**src/rtl/ln_1to2_pkg.sv**
```systemverilog
// rtl/ln_1to2_pkg.sv - shared operator codes, sizes, state codes and range compare helper
package ln_1to2_pkg;

  localparam logic ON  = 1'b1;
  localparam logic OFF = 1'b0;
  localparam logic TRUE  = 1'b1;
  localparam logic FALSE = 1'b0;

  localparam int ADDRESS_SIZE = 8;
  localparam int DATA_SIZE    = 8;

  typedef enum logic [2:0] {
    GT_OP  = 3'd0,
    GTE_OP = 3'd1,
    LT_OP  = 3'd2,
    LTE_OP = 3'd3,
    EQ_OP  = 3'd4,
    NEQ_OP = 3'd5
  } cmp_op_t;

  typedef enum logic {
    LN_IDLE = 1'b0,
    LN_BUSY = 1'b1
  } ln_state_t;

  // Operand order is "value OP reference", e.g. GT_OP means addr > ref.
  function automatic logic cmp_op(input cmp_op_t op, input logic [31:0] ref_val,
                                  input logic [31:0] val);
    logic r;
    case (op)
      GT_OP:   r = (val >  ref_val);
      GTE_OP:  r = (val >= ref_val);
      LT_OP:   r = (val <  ref_val);
      LTE_OP:  r = (val <= ref_val);
      EQ_OP:   r = (val == ref_val);
      NEQ_OP:  r = (val != ref_val);
      default: r = 1'b0;
    endcase
    return r;
  endfunction

  function automatic logic range_cmp_op(input logic is_range,
                                        input cmp_op_t op1, input logic [31:0] ref1,
                                        input logic [31:0] val1,
                                        input cmp_op_t op2, input logic [31:0] ref2,
                                        input logic [31:0] val2);
    logic c1;
    logic c2;
    c1 = cmp_op(op1, ref1, val1);
    c2 = cmp_op(op2, ref2, val2);
    return is_range ? (c1 && c2) : c1;
  endfunction

endpackage

```
**src/rtl/ln_1to2_if.sv**
```systemverilog
// rtl/ln_1to2_if.sv - 4-phase req/ack link channel carrying one {addr,dat} word
interface ln_link_if
  import ln_1to2_pkg::*;
#(
  parameter int ASZ = ADDRESS_SIZE,
  parameter int DSZ = DATA_SIZE
);
  logic [ASZ-1:0] addr;
  logic [DSZ-1:0] dat;
  logic           req;
  logic           ack;

  modport master (output addr, output dat, output req, input ack);
  modport slave  (input addr, input dat, input req, output ack);
endinterface

```
**src/rtl/ln_1to2_addr_sel.sv**
```systemverilog
// rtl/ln_1to2_addr_sel.sv - combinational address-to-output select, reusable by other routers
module ln_addr_sel
  import ln_1to2_pkg::*;
#(
  parameter cmp_op_t OPER_1    = GT_OP,
  parameter int      REF_VAL_1 = 0,
  parameter logic    IS_RANGE  = FALSE,
  parameter cmp_op_t OPER_2    = GT_OP,
  parameter int      REF_VAL_2 = 0,
  parameter int      ASZ       = ADDRESS_SIZE
) (
  input  logic [ASZ-1:0] addr,
  output logic           sel
);

  logic [31:0] addr_w;

  assign addr_w = 32'(addr);

  // sel=0 when the route condition holds (output 0), else output 1.
  assign sel = !range_cmp_op(IS_RANGE, OPER_1, 32'(REF_VAL_1), addr_w,
                             OPER_2, 32'(REF_VAL_2), addr_w);

endmodule

```
**src/rtl/ln_1to2.sv**
```systemverilog
// rtl/ln_1to2.sv - one-input two-output address router on 4-phase req/ack links
module ln_1to2
  import ln_1to2_pkg::*;
#(
  parameter cmp_op_t OPER_1    = GT_OP,
  parameter int      REF_VAL_1 = 0,
  parameter logic    IS_RANGE  = FALSE,
  parameter cmp_op_t OPER_2    = GT_OP,
  parameter int      REF_VAL_2 = 0,
  parameter int      ASZ       = ADDRESS_SIZE,
  parameter int      DSZ       = DATA_SIZE,
  parameter int      CSZ       = 16
) (
  input  logic           i_clk,
  input  logic           i_rst_n,
  ln_link_if.slave       up,
  ln_link_if.master      dn0,
  ln_link_if.master      dn1,
  output logic [CSZ-1:0] o_0_cnt,
  output logic [CSZ-1:0] o_1_cnt,
  output logic           o_err
);

  ln_state_t      state_q, state_d;
  logic           sel_q, sel_d;
  logic           ack_q, ack_d;
  logic [1:0]     req_q, req_d;
  logic [ASZ-1:0] addr0_q, addr0_d, addr1_q, addr1_d;
  logic [DSZ-1:0] dat0_q, dat0_d, dat1_q, dat1_d;
  logic [CSZ-1:0] cnt0_q, cnt0_d, cnt1_q, cnt1_d;
  logic           err_q, err_d;
  logic           in_done_q, in_done_d;
  logic           out_done_q, out_done_d;

  logic sel_now;
  logic sel_ack;
  logic oth_ack;

  ln_addr_sel #(
    .OPER_1   (OPER_1),
    .REF_VAL_1(REF_VAL_1),
    .IS_RANGE (IS_RANGE),
    .OPER_2   (OPER_2),
    .REF_VAL_2(REF_VAL_2),
    .ASZ      (ASZ)
  ) u_addr_sel (
    .addr(up.addr),
    .sel (sel_now)
  );

  assign sel_ack = sel_q ? dn1.ack : dn0.ack;
  assign oth_ack = sel_q ? dn0.ack : dn1.ack;

  always_comb begin
    state_d    = state_q;
    sel_d      = sel_q;
    ack_d      = ack_q;
    req_d      = req_q;
    addr0_d    = addr0_q;
    addr1_d    = addr1_q;
    dat0_d     = dat0_q;
    dat1_d     = dat1_q;
    cnt0_d     = cnt0_q;
    cnt1_d     = cnt1_q;
    err_d      = err_q;
    in_done_d  = in_done_q;
    out_done_d = out_done_q;

    case (state_q)
      LN_IDLE: begin
        in_done_d  = 1'b0;
        out_done_d = 1'b0;
        if (dn0.ack || dn1.ack) err_d = 1'b1;
        if (up.req) begin
          sel_d   = sel_now;
          ack_d   = 1'b1;
          state_d = LN_BUSY;
          if (sel_now) begin
            addr1_d  = up.addr;
            dat1_d   = up.dat;
            req_d[1] = 1'b1;
          end else begin
            addr0_d  = up.addr;
            dat0_d   = up.dat;
            req_d[0] = 1'b1;
          end
        end
      end

      LN_BUSY: begin
        if (oth_ack) err_d = 1'b1;

        if (!up.req && ack_q) begin
          ack_d     = 1'b0;
          in_done_d = 1'b1;
        end else if (!up.req && !ack_q && !in_done_q) begin
          err_d = 1'b1;
        end

        // Delivery counts only once the sink has released ack after req dropped.
        if (sel_ack && req_q[sel_q]) begin
          req_d[sel_q] = 1'b0;
        end else if (!sel_ack && !req_q[sel_q] && !out_done_q) begin
          out_done_d = 1'b1;
          if (sel_q) cnt1_d = cnt1_q + CSZ'(1);
          else       cnt0_d = cnt0_q + CSZ'(1);
        end

        if (in_done_q && out_done_q) begin
          state_d    = LN_IDLE;
          in_done_d  = 1'b0;
          out_done_d = 1'b0;
        end
      end

      default: state_d = LN_IDLE;
    endcase
  end

  always_ff @(posedge i_clk or negedge i_rst_n) begin
    if (!i_rst_n) begin
      state_q    <= LN_IDLE;
      sel_q      <= 1'b0;
      ack_q      <= 1'b0;
      req_q      <= 2'b00;
      addr0_q    <= '0;
      addr1_q    <= '0;
      dat0_q     <= '0;
      dat1_q     <= '0;
      cnt0_q     <= '0;
      cnt1_q     <= '0;
      err_q      <= 1'b0;
      in_done_q  <= 1'b0;
      out_done_q <= 1'b0;
    end else begin
      state_q    <= state_d;
      sel_q      <= sel_d;
      ack_q      <= ack_d;
      req_q      <= req_d;
      addr0_q    <= addr0_d;
      addr1_q    <= addr1_d;
      dat0_q     <= dat0_d;
      dat1_q     <= dat1_d;
      cnt0_q     <= cnt0_d;
      cnt1_q     <= cnt1_d;
      err_q      <= err_d;
      in_done_q  <= in_done_d;
      out_done_q <= out_done_d;
    end
  end

  assign up.ack   = ack_q;
  assign dn0.req  = req_q[0];
  assign dn1.req  = req_q[1];
  assign dn0.addr = addr0_q;
  assign dn1.addr = addr1_q;
  assign dn0.dat  = dat0_q;
  assign dn1.dat  = dat1_q;
  assign o_0_cnt  = cnt0_q;
  assign o_1_cnt  = cnt1_q;
  assign o_err    = err_q;

endmodule

```
**src/flat_wrapper.sv**
```systemverilog
// flat-port wrapper written by rule: the top's interface ports become plain ports
module ln_1to2_flat import ln_1to2_pkg::*;
#(
  parameter cmp_op_t OPER_1    = GT_OP,
  parameter int      REF_VAL_1 = 0,
  parameter logic    IS_RANGE  = FALSE,
  parameter cmp_op_t OPER_2    = GT_OP,
  parameter int      REF_VAL_2 = 0,
  parameter int      ASZ       = ADDRESS_SIZE,
  parameter int      DSZ       = DATA_SIZE,
  parameter int      CSZ       = 16
)
  (i_clk, i_rst_n, o_0_cnt, o_1_cnt, o_err, up_addr, up_dat, up_req, up_ack, dn0_addr, dn0_dat, dn0_req, dn0_ack, dn1_addr, dn1_dat, dn1_req, dn1_ack);
  ln_link_if #(.ASZ(ASZ), .DSZ(DSZ)) up_i ();
  ln_link_if #(.ASZ(ASZ), .DSZ(DSZ)) dn0_i ();
  ln_link_if #(.ASZ(ASZ), .DSZ(DSZ)) dn1_i ();
  input  logic i_clk;
  input  logic i_rst_n;
  output logic [CSZ-1:0] o_0_cnt;
  output logic [CSZ-1:0] o_1_cnt;
  output logic o_err;
  input wire logic [$bits(up_i.addr)-1:0] up_addr;
  input wire logic [$bits(up_i.dat)-1:0] up_dat;
  input wire logic [$bits(up_i.req)-1:0] up_req;
  output wire logic [$bits(up_i.ack)-1:0] up_ack;
  output wire logic [$bits(dn0_i.addr)-1:0] dn0_addr;
  output wire logic [$bits(dn0_i.dat)-1:0] dn0_dat;
  output wire logic [$bits(dn0_i.req)-1:0] dn0_req;
  input wire logic [$bits(dn0_i.ack)-1:0] dn0_ack;
  output wire logic [$bits(dn1_i.addr)-1:0] dn1_addr;
  output wire logic [$bits(dn1_i.dat)-1:0] dn1_dat;
  output wire logic [$bits(dn1_i.req)-1:0] dn1_req;
  input wire logic [$bits(dn1_i.ack)-1:0] dn1_ack;
  assign up_i.addr = up_addr;
  assign up_i.dat = up_dat;
  assign up_i.req = up_req;
  assign up_ack = up_i.ack;
  assign dn0_addr = dn0_i.addr;
  assign dn0_dat = dn0_i.dat;
  assign dn0_req = dn0_i.req;
  assign dn0_i.ack = dn0_ack;
  assign dn1_addr = dn1_i.addr;
  assign dn1_dat = dn1_i.dat;
  assign dn1_req = dn1_i.req;
  assign dn1_i.ack = dn1_ack;
  ln_1to2 #(.OPER_1(OPER_1), .REF_VAL_1(REF_VAL_1), .IS_RANGE(IS_RANGE), .OPER_2(OPER_2), .REF_VAL_2(REF_VAL_2), .ASZ(ASZ), .DSZ(DSZ), .CSZ(CSZ)) u_core (.i_clk(i_clk), .i_rst_n(i_rst_n), .up(up_i), .dn0(dn0_i), .dn1(dn1_i), .o_0_cnt(o_0_cnt), .o_1_cnt(o_1_cnt), .o_err(o_err));
endmodule
```
**config.mk**
```make
export PLATFORM = ihp-sg13g2
export DESIGN_NAME = ln_1to2_flat
export DESIGN_NICKNAME = d
export VERILOG_FILES = /design/src/rtl/ln_1to2_pkg.sv /design/src/rtl/ln_1to2_if.sv /design/src/rtl/ln_1to2_addr_sel.sv /design/src/rtl/ln_1to2.sv /design/src/flat_wrapper.sv
export SDC_FILE = /design/constraint.sdc
export NUM_CORES = 1
export LEC_CHECK = 0
export BUFFER_PORTS_ARGS = -buffer_cell sg13g2_buf_2
export CAP_MARGIN = 20
export CORE_MARGIN = 25
export CORE_UTILIZATION = 40
export CTS_CLUSTER_DIAMETER = 120
export DETAILED_ROUTE_END_ITERATION = 12
export MAX_ROUTING_LAYER = Metal4
export PLACE_DENSITY = 0.73
export SLEW_MARGIN = 0
export SYNTH_ARGS = -nofsm -noshare
export SYNTH_HDL_FRONTEND = slang
export SYNTH_HIERARCHICAL = 1
export SYNTH_SLANG_ARGS = --single-unit
```
**constraint.sdc**
```tcl
create_clock -name i_clk -period 1.2 [get_ports i_clk]
set_input_delay 0.24 -clock i_clk [delete_from_list [all_inputs] [get_ports i_clk]]
set_output_delay 0.24 -clock i_clk [all_outputs]
set_load 0.005 [all_outputs]
```
**ihp-sg13g2_excerpts/config.mk**
```make
# Excerpt of ihp-sg13g2/config.mk
# The design's config.mk overrides what is set with ?=.
export DONT_USE_CELLS += \
sg13g2_lgcp_1 \
sg13g2_sighold \
sg13g2_slgcp_1 \
sg13g2_dfrbp_2
export MIN_ROUTING_LAYER    ?= Metal2
export MAX_ROUTING_LAYER    ?= Metal5
```
**ihp-sg13g2_excerpts/tech.lef**
```lef
# Excerpt of ihp-sg13g2/lef/sg13g2_tech.lef
LAYER Metal2
  TYPE ROUTING ;
  DIRECTION VERTICAL ;
  PITCH 0.48 ;
  WIDTH 0.20 ;
END Metal2
LAYER Metal3
  TYPE ROUTING ;
  DIRECTION HORIZONTAL ;
  PITCH 0.42 ;
  WIDTH 0.20 ;
END Metal3
LAYER Metal4
  TYPE ROUTING ;
  DIRECTION VERTICAL ;
  PITCH 0.48 ;
  WIDTH 0.20 ;
END Metal4
LAYER Metal5
  TYPE ROUTING ;
  DIRECTION HORIZONTAL ;
  PITCH 0.42 ;
  WIDTH 0.20 ;
END Metal5
# Excerpt of ihp-sg13g2/lef/sg13g2_stdcell.lef
SITE CoreSite
  CLASS CORE ;
  SIZE 0.48 BY 3.78 ;
END CoreSite
```
**ihp-sg13g2_excerpts/setRC.tcl**
```tcl
# Excerpt of ihp-sg13g2/setRC.tcl
# Resistance in kohm and capacitance in pF, per um of wire. Final timing uses extracted values instead.
set_layer_rc -layer Metal2 -resistance 2.53519E-03 -capacitance 1.69121E-04
set_layer_rc -layer Metal3 -resistance 1.54329E-03 -capacitance 1.82832E-04
set_layer_rc -layer Metal4 -resistance 6.31424E-04 -capacitance 1.66454E-04
set_layer_rc -layer Metal5 -resistance 6.84051E-04 -capacitance 8.57431E-05
set_wire_rc -signal -resistance 2.07259E-03 -capacitance 1.73072E-04
set_wire_rc -clock -resistance 2.48603E-03 -capacitance 1.44812E-04
```
**ihp-sg13g2_excerpts/cells.lib**
```liberty
/* Parts of the Liberty data used for synthesis and timing (excerpt, values as in the source). It
   holds, for a selection of cell families, the type with the most instances after synthesis of the
   first run. Some cells of the worst setup path after layout of the first run are included. Delay
   tables are given for some arcs of that path, cut to the rows and columns near its slews and
   loads. Where several tables fit an arc's edges, the slowest sets its delay; tables that set no
   delay on this path are left out. The other tables are samples, cut to their first index points.
   Everything else is left out. */
/* ihp-sg13g2/lib/sg13g2_stdcell_typ_1p20V_25C.lib */
library (sg13g2_stdcell_typ_1p20V_25C) {
  delay_model : table_lookup;
  capacitive_load_unit (1,pf);
  leakage_power_unit : "1pW";
  time_unit : "1ns";
  voltage_unit : "1V";
  nom_temperature : 25;
  nom_voltage : 1.2;
  operating_conditions (sg13g2_stdcell_typ_1p20V_25C) {
    process : 1;
    temperature : 25;
    voltage : 1.2;
  }
  lu_table_template (TIMING_DELAY_7x7ds1) {
    variable_1 : input_net_transition;
    variable_2 : total_output_net_capacitance;
  }
  power_lut_template (passive_POWER_7x1ds1) {
    variable_1 : input_transition_time;
  }
  cell (sg13g2_buf_4) {
    area : 14.5152;
    pin (X) {
      direction : "output";
      function : "A";
      max_capacitance : 1.2;
      timing () {
        related_pin : "A";
        timing_sense : positive_unate;
        timing_type : combinational;
        cell_rise (TIMING_DELAY_7x7ds1) {
          index_1 ("0.0966, 0.174, 0.3294");
          index_2 ("0.001, 0.0936, 0.156");
          values ( \
            "0.112562, 0.189354, 0.233147", \
            "0.142069, 0.221334, 0.264958", \
            "0.186016, 0.270647, 0.313167" \
          );
        }
      }
    }
    pin (A) {
      direction : "input";
      capacitance : 0.00370215;
    }
  }
  cell (sg13g2_dfrbpq_1) {
    area : 48.9888;
    cell_leakage_power : 510.516;
    pin (Q) {
      direction : "output";
      function : "IQ";
      max_capacitance : 0.3;
      timing () {
        related_pin : "CLK";
        timing_sense : non_unate;
        timing_type : rising_edge;
        cell_fall (TIMING_DELAY_7x7ds1) {
          index_1 ("0.0186, 0.0966, 0.174");
          index_2 ("0.0234, 0.039");
          values ( \
            "0.209118, 0.243731", \
            "0.246853, 0.281603", \
            "0.272107, 0.306819" \
          );
        }
      }
    }
    pin (CLK) {
      direction : "input";
      capacitance : 0.00276968;
      internal_power () {
        rise_power (passive_POWER_7x1ds1) {
          index_1 ("0.0186, 0.0966, 0.174");
          values ( \
            "0.0110468, 0.0106605, 0.0106869" \
          );
        }
      }
    }
    pin (D) {
      direction : "input";
      capacitance : 0.00141962;
    }
    pin (RESET_B) {
      direction : "input";
      capacitance : 0.00508666;
    }
    ff (IQ,IQN) {
      clear : "RESET_B'";
      clocked_on : "CLK";
      next_state : "D";
    }
  }
  cell (sg13g2_mux2_1) {
    area : 18.144;
    cell_leakage_power : 246.339;
    pin (X) {
      direction : "output";
      function : "(!S*A0)+(S*A1)";
      max_capacitance : 0.3;
    }
    pin (A0) {
      direction : "input";
      capacitance : 0.00278055;
    }
    pin (A1) {
      direction : "input";
      capacitance : 0.00288461;
    }
    pin (S) {
      direction : "input";
      capacitance : 0.00505031;
    }
  }
  cell (sg13g2_nand2_1) {
    area : 7.2576;
    cell_leakage_power : 81.2456;
    pin (Y) {
      direction : "output";
      function : "!(A*B)";
      max_capacitance : 0.3;
    }
    pin (A) {
      direction : "input";
      capacitance : 0.00288593;
    }
    pin (B) {
      direction : "input";
      capacitance : 0.00297812;
    }
  }
  cell (sg13g2_nand4_1) {
    area : 10.8864;
    pin (Y) {
      direction : "output";
      function : "!(A*B*C*D)";
      max_capacitance : 0.3;
      timing () {
        related_pin : "D";
        timing_sense : negative_unate;
        timing_type : combinational;
        cell_fall (TIMING_DELAY_7x7ds1) {
          index_1 ("0.0186, 0.0966");
          index_2 ("0.001, 0.0234");
          values ( \
            "0.0829563, 0.26089", \
            "0.108794, 0.289985" \
          );
        }
      }
    }
    pin (A) {
      direction : "input";
      capacitance : 0.00287103;
    }
    pin (B) {
      direction : "input";
      capacitance : 0.00301034;
    }
    pin (C) {
      direction : "input";
      capacitance : 0.00302907;
    }
    pin (D) {
      direction : "input";
      capacitance : 0.00299934;
    }
  }
  cell (sg13g2_nor4_2) {
    area : 21.7728;
    pin (Y) {
      direction : "output";
      function : "!(A+B+C+D)";
      max_capacitance : 0.6;
      timing () {
        related_pin : "B";
        timing_sense : negative_unate;
        timing_type : combinational;
        cell_rise (TIMING_DELAY_7x7ds1) {
          index_1 ("0.0186, 0.0966");
          index_2 ("0.001, 0.0468");
          values ( \
            "0.106402, 0.381209", \
            "0.131772, 0.407908" \
          );
        }
      }
    }
    pin (A) {
      direction : "input";
      capacitance : 0.00575888;
    }
    pin (B) {
      direction : "input";
      capacitance : 0.00571716;
    }
    pin (C) {
      direction : "input";
      capacitance : 0.00567206;
    }
    pin (D) {
      direction : "input";
      capacitance : 0.00553397;
    }
  }
  cell (sg13g2_o21ai_1) {
    area : 9.072;
    cell_leakage_power : 126.64;
    pin (Y) {
      direction : "output";
      function : "!((A1+A2)*B1)";
      max_capacitance : 0.3;
    }
    pin (A1) {
      direction : "input";
      capacitance : 0.00337155;
    }
    pin (A2) {
      direction : "input";
      capacitance : 0.0033406;
    }
    pin (B1) {
      direction : "input";
      capacitance : 0.00320963;
    }
  }
  cell (sg13g2_or3_1) {
    area : 12.7008;
    pin (X) {
      direction : "output";
      function : "(A+B+C)";
      max_capacitance : 0.3;
      timing () {
        related_pin : "C";
        timing_sense : positive_unate;
        timing_type : combinational;
        cell_fall (TIMING_DELAY_7x7ds1) {
          index_1 ("0.0186, 0.0966");
          index_2 ("0.001, 0.0234");
          values ( \
            "0.11264, 0.18736", \
            "0.141305, 0.216676" \
          );
        }
      }
    }
    pin (A) {
      direction : "input";
      capacitance : 0.00259423;
    }
    pin (B) {
      direction : "input";
      capacitance : 0.00252763;
    }
    pin (C) {
      direction : "input";
      capacitance : 0.00240308;
    }
  }
  cell (sg13g2_xnor2_1) {
    area : 14.5152;
    cell_leakage_power : 194.767;
    pin (Y) {
      direction : "output";
      function : "!(A^B)";
      max_capacitance : 0.3;
      timing () {
        related_pin : "B";
        timing_sense : positive_unate;
        timing_type : combinational;
        when : "A";
        cell_fall (TIMING_DELAY_7x7ds1) {
          index_1 ("0.0186, 0.0966, 0.174");
          index_2 ("0.001, 0.0234");
          values ( \
            "0.0719399, 0.16319", \
            "0.103958, 0.197621", \
            "0.124748, 0.219568" \
          );
        }
      }
    }
    pin (A) {
      direction : "input";
      capacitance : 0.00562179;
    }
    pin (B) {
      direction : "input";
      capacitance : 0.00508831;
    }
  }
}
```
# The excerpt's cells in the synthesized netlist of the first run
[synth_cells_by_type] lib_cell="dfrbpq_1" n=72 area_um2=3527.2
[synth_cells_by_type] lib_cell="mux2_1" n=32 area_um2=580.6
[synth_cells_by_type] lib_cell="xnor2_1" n=24 area_um2=348.4
[synth_cells_by_type] lib_cell="nand2_1" n=13 area_um2=94.3
[synth_cells_by_type] lib_cell="nand4_1" n=12 area_um2=130.6
[synth_cells_by_type] lib_cell="o21ai_1" n=9 area_um2=81.6
[synth_cells_by_type] lib_cell="nor4_2" n=4 area_um2=87.1
[synth_cells_by_type] lib_cell="or3_1" n=2 area_um2=25.4
[synth_cells_by_type] lib_cell="types not in the excerpt (17)" n=51 area_um2=538.9
[synth_cells_by_type] lib_cell="total" n=219 area_um2=5414.2

# Cell delays on the worst setup path of the routed design of the first run
# Extracted parasitics: loads include the wires, and delays are computed at the effective capacitance, not at the whole load.
[layout_path_start] path_type="register to register" launch_clock_arrival_ns=0.3264
[layout_path_arcs] lib_cell="dfrbpq_1" pins="CLK to Q" edges="rise to fall" wire_delay_in_ns=0.0000 in_slew_ns=0.0335 fanout=4 load_cap_pF=0.0242 cell_delay_ns=0.2178 out_arrival_ns=0.5442
[layout_path_arcs] lib_cell="or3_1" pins="C to X" edges="fall to fall" wire_delay_in_ns=0.0003 in_slew_ns=0.0801 fanout=3 load_cap_pF=0.0173 cell_delay_ns=0.1899 out_arrival_ns=0.7344
[layout_path_arcs] lib_cell="nor4_2" pins="B to Y" edges="fall to rise" wire_delay_in_ns=0.0002 in_slew_ns=0.0785 fanout=1 load_cap_pF=0.0079 cell_delay_ns=0.1674 out_arrival_ns=0.9020
[layout_path_arcs] lib_cell="buf_4" pins="A to X" edges="rise to rise" wire_delay_in_ns=0.0001 in_slew_ns=0.1383 fanout=8 load_cap_pF=0.0323 cell_delay_ns=0.1546 out_arrival_ns=1.0567
[layout_path_arcs] lib_cell="nand4_1" pins="D to Y" edges="rise to fall" wire_delay_in_ns=0.0006 in_slew_ns=0.0514 fanout=1 load_cap_pF=0.0078 cell_delay_ns=0.1486 out_arrival_ns=1.2060
[layout_path_arcs] lib_cell="xnor2_1" pins="B to Y" edges="fall to fall" wire_delay_in_ns=0.0001 in_slew_ns=0.1286 fanout=1 load_cap_pF=0.0043 cell_delay_ns=0.1266 out_arrival_ns=1.3326
[layout_capture] arrival_ns=1.3327 required_ns=1.4060 path_slack_ns=0.0733

==> flow_summary.yaml, run 1 <==
run_status:
  status: "finished with violations"
  violated_checks: "fanout limit"
pwr:
  design_power_total_mw: 6.79
  leakage_nw: 436
  power_dens_cells_nw_per_um2: 989
  max-vdd-ir-drop_mv: 8.95
drt:
  dr_iter_0_viols: 66
  totalWireLength_um: 10800
  number_of_routed_nets_with_antenna_violations: 0
  drt_drc_violations_left: 0
  wl_metal4_um: 106
  pre_antenna_drt_iters: 4
  routed_via_density: 5.75
  wire_per_inst_um: 30.1
  metal3RoutedLength_um: 5050
  vias: 2057
  metal2Wirelength_um: 5640
worst_setup_path:
  timing.critical_path.to_type: "register"
  crit_chain: "or3_1, nor4_2, buf_4, nand4_1, xnor2_1"
  cp-start-kind: "register"
  worstPathArrival_ns: 1.33
  cp_slowest_stage_delay_ns: 0.22
  critPathMaxFanout: 8
  timing.critical_path.buf_inv: 1
  critical_path_required_ns: 1.41
  path_class: "register to register"
  crit_path_top_delay_cell: "dfrbpq_1"
  worst_path_dominant_cell_family: "simple AND/OR/NAND/NOR gates"
global_routing:
  via_count_of_the_first_global_routing_pass: 2268
  first_pass_grt_wire_length_um: 16900
  antenna_found_initial: 0
  grtUsageTotal_pct: 7.63
  global_route.overflow_total: 0
  grt_max_degree: 17
cells_and_area:
  layout-drive-gt1-share_pct: 35.5
  num_antenna_cells: 0
  layout_area_overhead_pct: 26.9
  count_of_nets_after_finishing: 373
clock_tree:
  cts_max_path_buffers: 2
  insertion_delay_ns: 0.33
  cts_buffers: 17
  worst_setup_hold_path_clk_slew_ns: 0.03
  clkSinkCount: 72
  holdBufCountCts: 0
  htree_levels: 4
  cts.root.buffer_cell: "buf_4"
  clock_tree_from_tritoncts: "built"
yosys:
  ys.warnings.count: 5
  largest_family_of_logic_cells_by_synthesized_area: "simple AND/OR/NAND/NOR gates"
  syn-mean-instance-area_sq_um: 24.7
  yosys_register_bits: 72
  synth_cell_types: 25
  synth_sequential_area_ratio_pct: 65.1
  commonest_cells_post_synth: "dfrbpq_1, mux2_1, xnor2_1, nand2_1, nand4_1"
  synth.net_count: 240
  synth_largest_area_cell: "dfrbpq_1"
  synth_compound_gate_area_share_pct: 1.84
  yosys_most_used_dff: "dfrbpq_1"
  synth_mux_area_share_pct: 11.1
  yosys.cell_count.top_type: "dfrbpq_1"
  syn-instance-count: 219
  synth_top_cell_area_share_pct: 65.1
  netlist_area_sq_um: 5410
  synth_xor_xnor_area_share_pct: 8.58
  simple_gate_area_share_of_the_yosys_netlist_pct: 12.0
  synth.area.top_cells: "dfrbpq_1, mux2_1, xnor2_1"
placed_design:
  port-buffer-count: 88
  gp_congestion: 0.673
  post-dp-hpwl_um: 8620
  pre_cts_slack_ns: 0.00786
die:
  floorplan.initialDensity_pct: 41.3
  die_height_um: 166
  die_x_um: 166
  n_tap_cell: 0
  area_of_the_placeable_core_sq_um: 13100
  ioPinCount: 89
  floorplan.rows: 30
  dieArea_sq_um: 27700
sta:
  fin_setup_tns_ns: 0
  max_clock_freq_mhz: 888
  pins_over_their_fanout_limit: 1
  worstMarginPinSlew_ns: 0.235
  period_utilization_post_route_pct: 93.9
  rsz0062_at_grt: "no"
  fin_ws_ns: 0.0733
  timing.final.crit_period_ns: 1.13
  drv_slew: 0
  relSlewSlack_pct: 90.6
  hold_viol: 0
  fin_worst_skew_ns: 0.00297
  final-setup-viol-count: 0
min_path:
  worstHoldPathType: "input port to register"
run:
  max_cap_violations: 0
-- cell families (layout without fill, tap and decap cells) --
| group | after synthesis | in the layout |
|---|---|---|
| AO/OA/AOI/OAI | 11 | 11 |
| XOR/XNOR | 32 | 32 |
| buffers and inverters | 8 | 147 |
| flip-flops | 72 | 72 |
| multiplexers | 33 | 33 |
| AND/OR/NAND/NOR | 63 | 63 |
-- cell usage in the layout (no fill, tap or decap) --
cell type  instances
nor3_1             2
mux2_2             1
dfrbpq_1          69
and2_1             3
buf_4              4
xnor2_1           24
mux2_1            32
nand3b_1           1
nand2b_1           2
buf_1             19
dfrbpq_2           3
nand4_1           12
buf_8             17
buf_2             95
nand2_1           13
or3_1              2
nor4_2             4
nor2b_1            3
a21oi_1            2
xor2_1             8
inv_1             12
o21ai_1            9
nand2b_2           1
and4_1             3
nand2_2            1
nor2_2             1
nand3_1           11
nor2_1             4
-- worst min-delay path: cells and delay by family --
kind	cells	cell delay (ns)
simple gates	1	0.04
buf+inv	1	0.08
compound gates	1	0.04
-- registers in the layout, summed over array words and instances, names as in the netlist, 2 cells and up --
name	cells
u_core/dn1.dat	8
u_core/o_1_cnt	16
u_core/dn1.addr	8
u_core/dn0.dat	8
u_core/dn0.addr	8
u_core/o_0_cnt	16
u_core/req_q	2
-- where the power goes --
part / switching (mW) / internal (mW)
Clock: 0.643 / 1.02
Combinational: 0.398 / 0.556
Sequential: 0.255 / 3.92
-- timing repair --
item                                    CTS  global route
resized for setup                         0             3
setup buffers                             0             2
endpoints found under the setup margin    0             4
-- final timing paths --
check / start / depth (start not counted) / slack, ns / end
worst max-delay path: u_core/out_done_q / 5 / 0.07 / u_core/o_0_cnt[11]
worst min register to register: u_core/o_0_cnt[15] / 1 / 0.28 / u_core/o_0_cnt[15]
worst min-delay path: up_req / 3 / 0.10 / u_core/up.ack
max in group asynchronous: i_rst_n / 3 / 0.63 / u_core/state_q
min in group asynchronous: i_rst_n / 1 / 0.16 / u_core/dn1.dat[2]
worst max register to register: u_core/out_done_q / 5 / 0.07 / u_core/o_0_cnt[11]
-- cell type report --
class | instances | area, sq um
Multi-Input combinational cell | 139 | 1810
Timing Repair Buffer | 118 | 1070
Clock inverter | 8 | 43.5
Clock buffer | 17 | 392
Fill cell | 721 | 6250
Sequential cell | 72 | 3530
Inverter | 4 | 21.8
-- stage by stage --
step | utilization (%) | hold slack (ns) | cells | cell area, sq um
after floorplan | - | 0.264 | 219 | 5410
after global placement | 48.9 | 0.273 | 331 | 6420
after detailed placement | 48.9 | 0.271 | 331 | 6420
after CTS | 52.2 | 0.0846 | 356 | 6850
after global routing | 52.4 | 0.0782 | 358 | 6870
final | 52.4 | 0.103 | 358 | 6870
-- per-layer routing --
layer   share of wire (%)  GRT usage [%]  up-vias
Metal5                  0              -        -
Metal3                 47           9.09       22
Metal4               0.98              0        0
Metal2                 52           13.4      935
Metal1                  -              -     1100
(Power assumes the default switching activity.)
==> run 2: changes to the inputs <==
--- a/config.mk
+++ b/config.mk
@@ -13,6 +13,7 @@
 export DETAILED_ROUTE_END_ITERATION = 12
 export MAX_ROUTING_LAYER = Metal4
 export PLACE_DENSITY = 0.73
+export SETUP_SLACK_MARGIN = 0.3
 export SLEW_MARGIN = 0
 export SYNTH_ARGS = -nofsm -noshare
 export SYNTH_HDL_FRONTEND = slang
==> flow_summary.yaml, run 2 (synthesized netlist as in run 1, its figures left out) <==
run_status:
  status: "finished with violations"
  violated_checks: "fanout limit"
worst_setup_path:
  crit_chain: "or3_1, nor4_2, buf_4, nand3_1, xnor2_1"
  cp_slowest_stage_delay_ns: 0.20
  worstPathArrival_ns: 1.27
  critPathMaxFanout: 7
  timing.critical_path.to_type: "register"
  cp-start-kind: "register"
  crit_path_top_delay_cell: "dfrbpq_2"
  critical_path_required_ns: 1.41
  path_class: "register to register"
global_routing:
  via_count_of_the_first_global_routing_pass: 2339
  grtUsageTotal_pct: 7.81
  global_route.overflow_total: 0
  first_pass_grt_wire_length_um: 17300
  grt_max_degree: 17
  antenna_found_initial: 0
die:
  area_of_the_placeable_core_sq_um: 13100
  dieArea_sq_um: 27700
  floorplan.rows: 30
  die_height_um: 166
  die_x_um: 166
  n_tap_cell: 0
  ioPinCount: 89
  floorplan.initialDensity_pct: 41.3
cells_and_area:
  layout-drive-gt1-share_pct: 48.5
  mostFrequentLayoutCell: "buf_2"
  count_of_nets_after_finishing: 446
  num_antenna_cells: 0
  final_area_sq_um: 7830
  layout_area_overhead_pct: 44.5
  layout.cells.most_common_list: "buf_2, buf_1, dfrbpq_2"
  post_layout_nonfiller_instances: 431
drt:
  totalWireLength_um: 12000
  dr_iter_0_viols: 80
  drt_drc_violations_left: 0
  routed_via_density: 5.45
  wire_per_inst_um: 27.9
  pre_antenna_drt_iters: 4
  number_of_routed_nets_with_antenna_violations: 0
  vias: 2349
pwr:
  max-vdd-ir-drop_mv: 16.6
  power_dens_cells_nw_per_um2: 940
  leakage_nw: 397
clock_tree:
  clock_tree_from_tritoncts: "built"
  cts_max_path_buffers: 2
  htree_levels: 4
  holdBufCountCts: 0
  worst_setup_hold_path_clk_slew_ns: 0.03
  clkSinkCount: 72
  insertion_delay_ns: 0.33
  cts.root.buffer_cell: "buf_4"
  cts_buffers: 17
placed_design:
  post-dp-hpwl_um: 8380
  port-buffer-count: 88
  gp_congestion: 0.668
  place_area_sq_um: 6410
  placed_cells: 330
sta:
  fin_worst_skew_ns: 0.00667
  timing.final.crit_period_ns: 1.06
  period_utilization_post_route_pct: 88.4
  max_clock_freq_mhz: 943
  worstMarginPinSlew_ns: 0.218
  rsz0062_at_grt: "yes"
  hold_viol: 0
  relSlewSlack_pct: 91.3
  pins_over_their_fanout_limit: 1
  fin_setup_tns_ns: 0
  drv_slew: 0
  final-setup-viol-count: 0
run:
  max_cap_violations: 0
min_path:
  worstHoldPathType: "input port to register"
[run 2: cell types whose count changed in the layout (fill, tap and decap cells not counted), sizes merged]
cell	change
buf	+73
[run 2: final timing paths]
check | from | endpoint | slack (ns) | cells past startpoint
max reg2reg | u_core/out_done_q | u_core/o_0_cnt[10] | 0.14 | 5
min | up_dat[7] | u_core/dn0.dat[7] | 0.10 | 2
min in group asynchronous | i_rst_n | u_core/o_0_cnt[5] | 0.15 | 1
min reg2reg | u_core/o_1_cnt[15] | u_core/o_1_cnt[15] | 0.28 | 1
max | u_core/out_done_q | u_core/o_0_cnt[10] | 0.14 | 5
max in group asynchronous | i_rst_n | u_core/o_1_cnt[12] | 0.67 | 3
[run 2: what timing repair did]
action                                 in CTS  in global routing
setup endpoints to repair                  73                106
gates cloned                                0                  0
endpoints found under the hold margin       0                  0
resized for setup                          51                 48
setup buffers                              23                 53
pin swaps                                  12                 13
[run 2: stage by stage]
stage | utilization [%] | worst slack, ns | total power, mW | hold slack [ns]
final | 59.7 | 0.140 | 7.35 | 0.105
after global routing | 59.7 | 0.0629 | 7.66 | 0.0688
after CTS | 55.1 | 0.167 | 7.09 | 0.0924
after detailed placement | 48.8 | 0.0300 | 5.16 | 0.269
after global placement | 48.8 | 0.0451 | 5.12 | 0.267
after floorplan | - | 0.148 | 4.60 | 0.264
[run 2: metal layers]
metal   wire (um)  global-route usage [%]
Metal5          0                       -
Metal4         85                       0
Metal3       5210                    8.95
Metal2       6710                    14.1
[run 2: critical path, delay by kind of cell, from the launching register on]
kind	cells	cell delay [ns]
simple gates	3	0.46
buf+inv	1	0.15
flops	1	0.20
xor+xnor	1	0.12
[run 2: where the power goes]
part | total (mW) | switching, mW | internal [mW]
clock | 1.67 | 0.650 | 1.02
combinational | 1.52 | 0.597 | 0.923
sequential | 4.16 | 0.188 | 3.97
total | 7.35 | 1.44 | 5.92
[run 2: area by class of cell]
| class | count | area (sq um) |
|---|---|---|
| fill | 655 | 5290 |
| multi-input combinational | 139 | 1870 |
| sequential | 72 | 3620 |
| clock inverter | 8 | 43.5 |
| timing repair buffer | 191 | 1880 |
| clock buffer | 17 | 392 |
| inverter | 4 | 21.8 |
==> run 3: changes to the inputs <==
--- a/config.mk
+++ b/config.mk
@@ -5,14 +5,16 @@
 export SDC_FILE = /design/constraint.sdc
 export NUM_CORES = 1
 export LEC_CHECK = 0
-export BUFFER_PORTS_ARGS = -buffer_cell sg13g2_buf_2
 export CAP_MARGIN = 20
 export CORE_MARGIN = 25
 export CORE_UTILIZATION = 40
+export CTS_BUF_LIST = sg13g2_buf_16
 export CTS_CLUSTER_DIAMETER = 120
 export DETAILED_ROUTE_END_ITERATION = 12
+export DONT_BUFFER_PORTS = 1
 export MAX_ROUTING_LAYER = Metal4
-export PLACE_DENSITY = 0.73
+export PLACE_DENSITY = 0.65
+export RECOVER_POWER = 25
 export SETUP_SLACK_MARGIN = 0.3
 export SLEW_MARGIN = 0
 export SYNTH_ARGS = -nofsm -noshare
==> flow_summary.yaml, run 3 (synthesized netlist as in run 1, its figures left out) <==
sta:
  hold_ws_ns: 0.135
  final-setup-viol-count: 0
  relSlewSlack_pct: 93.9
  drv_slew: 0
  period_utilization_post_route_pct: 88.8
  fin_setup_tns_ns: 0
  rsz0062_at_grt: "yes"
  hold_viol: 0
  worstMarginPinSlew_ns: 0.153
  fin_worst_skew_ns: 0.00895
  max_clock_freq_mhz: 938
  pins_over_their_fanout_limit: 1
  timing.final.crit_period_ns: 1.07
die:
  n_tap_cell: 0
  die_height_um: 166
  dieArea_sq_um: 27700
  floorplan.rows: 30
  floorplan.initialDensity_pct: 41.3
  ioPinCount: 89
  area_of_the_placeable_core_sq_um: 13100
  die_x_um: 166
clock_tree:
  cts.root.buffer_cell: "buf_16"
  htree_levels: 4
  cts_buffers: 17
  worst_setup_hold_path_clk_slew_ns: 0.02
  clkSinkCount: 72
  clock_tree_from_tritoncts: "built"
  insertion_delay_ns: 0.21
  cts_max_path_buffers: 2
global_routing:
  grt_max_degree: 73
  via_count_of_the_first_global_routing_pass: 1904
  global_route.overflow_total: 0
  antenna_found_initial: 0
  first_pass_grt_wire_length_um: 15300
  grtUsageTotal_pct: 7.04
worst_setup_path:
  crit_chain: "nand4_1, buf_2, nor4_2, buf_2, buf_1, nand4_1, xnor2_1"
  critPathMaxFanout: 5
  crit_path_top_delay_cell: "dfrbpq_2"
  critical_path_required_ns: 1.29
  reg2regPathDepth: 7
  worstPathArrival_ns: 1.16
  reg2reg_slack_ns: 0.13
  path_class: "register to register"
  cp_slowest_stage_delay_ns: 0.21
  timing.critical_path.to_type: "register"
  cp-start-kind: "register"
placed_design:
  placed_cells: 237
  port-buffer-count: 0
  post-dp-hpwl_um: 7320
  gp_congestion: 0.661
drt:
  routed_via_density: 6.23
  dr_iter_0_viols: 53
  top_layer: "Metal4"
  metal3RoutedLength_um: 5030
  metal2Wirelength_um: 5100
  totalWireLength_um: 10100
  pre_antenna_drt_iters: 4
  wl_metal4_um: 5
  wire_per_inst_um: 35.7
  drt_drc_violations_left: 0
  number_of_routed_nets_with_antenna_violations: 0
  vias: 1768
pwr:
  max-vdd-ir-drop_mv: 36.5
  power_dens_cells_nw_per_um2: 1160
  design_power_total_mw: 7.74
  leakage_nw: 459
run:
  max_cap_violations: 0
cells_and_area:
  count_of_nets_after_finishing: 299
  layout.cells.most_common_list: "dfrbpq_1, mux2_1, buf_1"
  layout-drive-gt1-share_pct: 21.1
  layout_area_overhead_pct: 23.0
  multiInputGateArea_sq_um: 1860
  n_fill_cell: 692
  num_antenna_cells: 0
  mostFrequentLayoutCell: "dfrbpq_1"
  post_layout_nonfiller_instances: 284
  regArea_sq_um: 3540
run_status:
  status: "finished with violations"
  violated_checks: "fanout limit"
min_path:
  worstHoldPathType: "input port to async pin"
-- run 3: cell count changes in the layout (fill, tap and decap cells not counted), moves of 17 or more --
cell,previous run,this run
dfrbpq_2,49,8
dfrbpq_1,23,64
buf_2,101,10
buf_8,34,4
buf_16,0,17
buf_1,70,28
-- run 3: final timing paths --
check | from | to
setup / recovery | u_core/o_0_cnt[2] | u_core/o_0_cnt[11]
hold / removal | i_rst_n | u_core/o_1_cnt[9]
setup reg to reg | u_core/o_0_cnt[2] | u_core/o_0_cnt[11]
hold reg to reg | u_core/o_0_cnt[7] | u_core/o_0_cnt[7]
max in group asynchronous | i_rst_n | u_core/o_1_cnt[2]
min in group i_clk | up_req | u_core/up.ack
-- run 3: report_power, final --
group / switching (mW) / total [mW] / internal, mW
Combinational: 0.302 / 0.688 / 0.386
Sequential: 0.250 / 4.18 / 3.93
Clock: 0.809 / 2.87 / 2.06
-- run 3: per-layer routing --
metal   track usage (%)  up-vias
Metal4                0        0
Metal1                -      947
Metal2             11.4      819
Metal3             9.11        2
Metal5                -        -
-- run 3: stage by stage --
| step | utilization [%] | area [sq um] | setup slack, ns |
|---|---|---|---|
| 2_1_floorplan | - | 5480 | 0.148 |
| 3_3_place_gp | 42.3 | 5550 | 0.0526 |
| 3_5_place_dp | 42.3 | 5550 | 0.0318 |
| 4_1_cts | 50.2 | 6590 | 0.127 |
| 5_1_grt | 50.7 | 6660 | 0.0404 |
| 6_report | 50.7 | 6660 | 0.134 |
-- run 3: worst max-delay path: cells and delay by family, from the launching register on --
family	cells	cell delay, ns
and+or+nand+nor	3	0.29
buffers and inverters	3	0.33
DFF	1	0.21
xor gates and xnor gates	1	0.12
-- run 3: what timing repair did --
| item | CTS | global route |
|---|---|---|
| gates cloned | 0 | 0 |
| endpoints found under the hold margin | 0 | 0 |
| gates resized for setup | 22 | 9 |
| endpoints found under the setup margin | 57 | 56 |
| pin swaps | 18 | 7 |
| setup buffers | 19 | 3 |
| hold buffers | 0 | 0 |
-- run 3: final cells by class --
class                      count  area share [%]
sequential                    72            53.2
multi-input combinational    139            28.0
clock buffer                  17            11.6
timing repair buffer          44            6.27
clock inverter                 8           0.654
inverter                       4           0.327
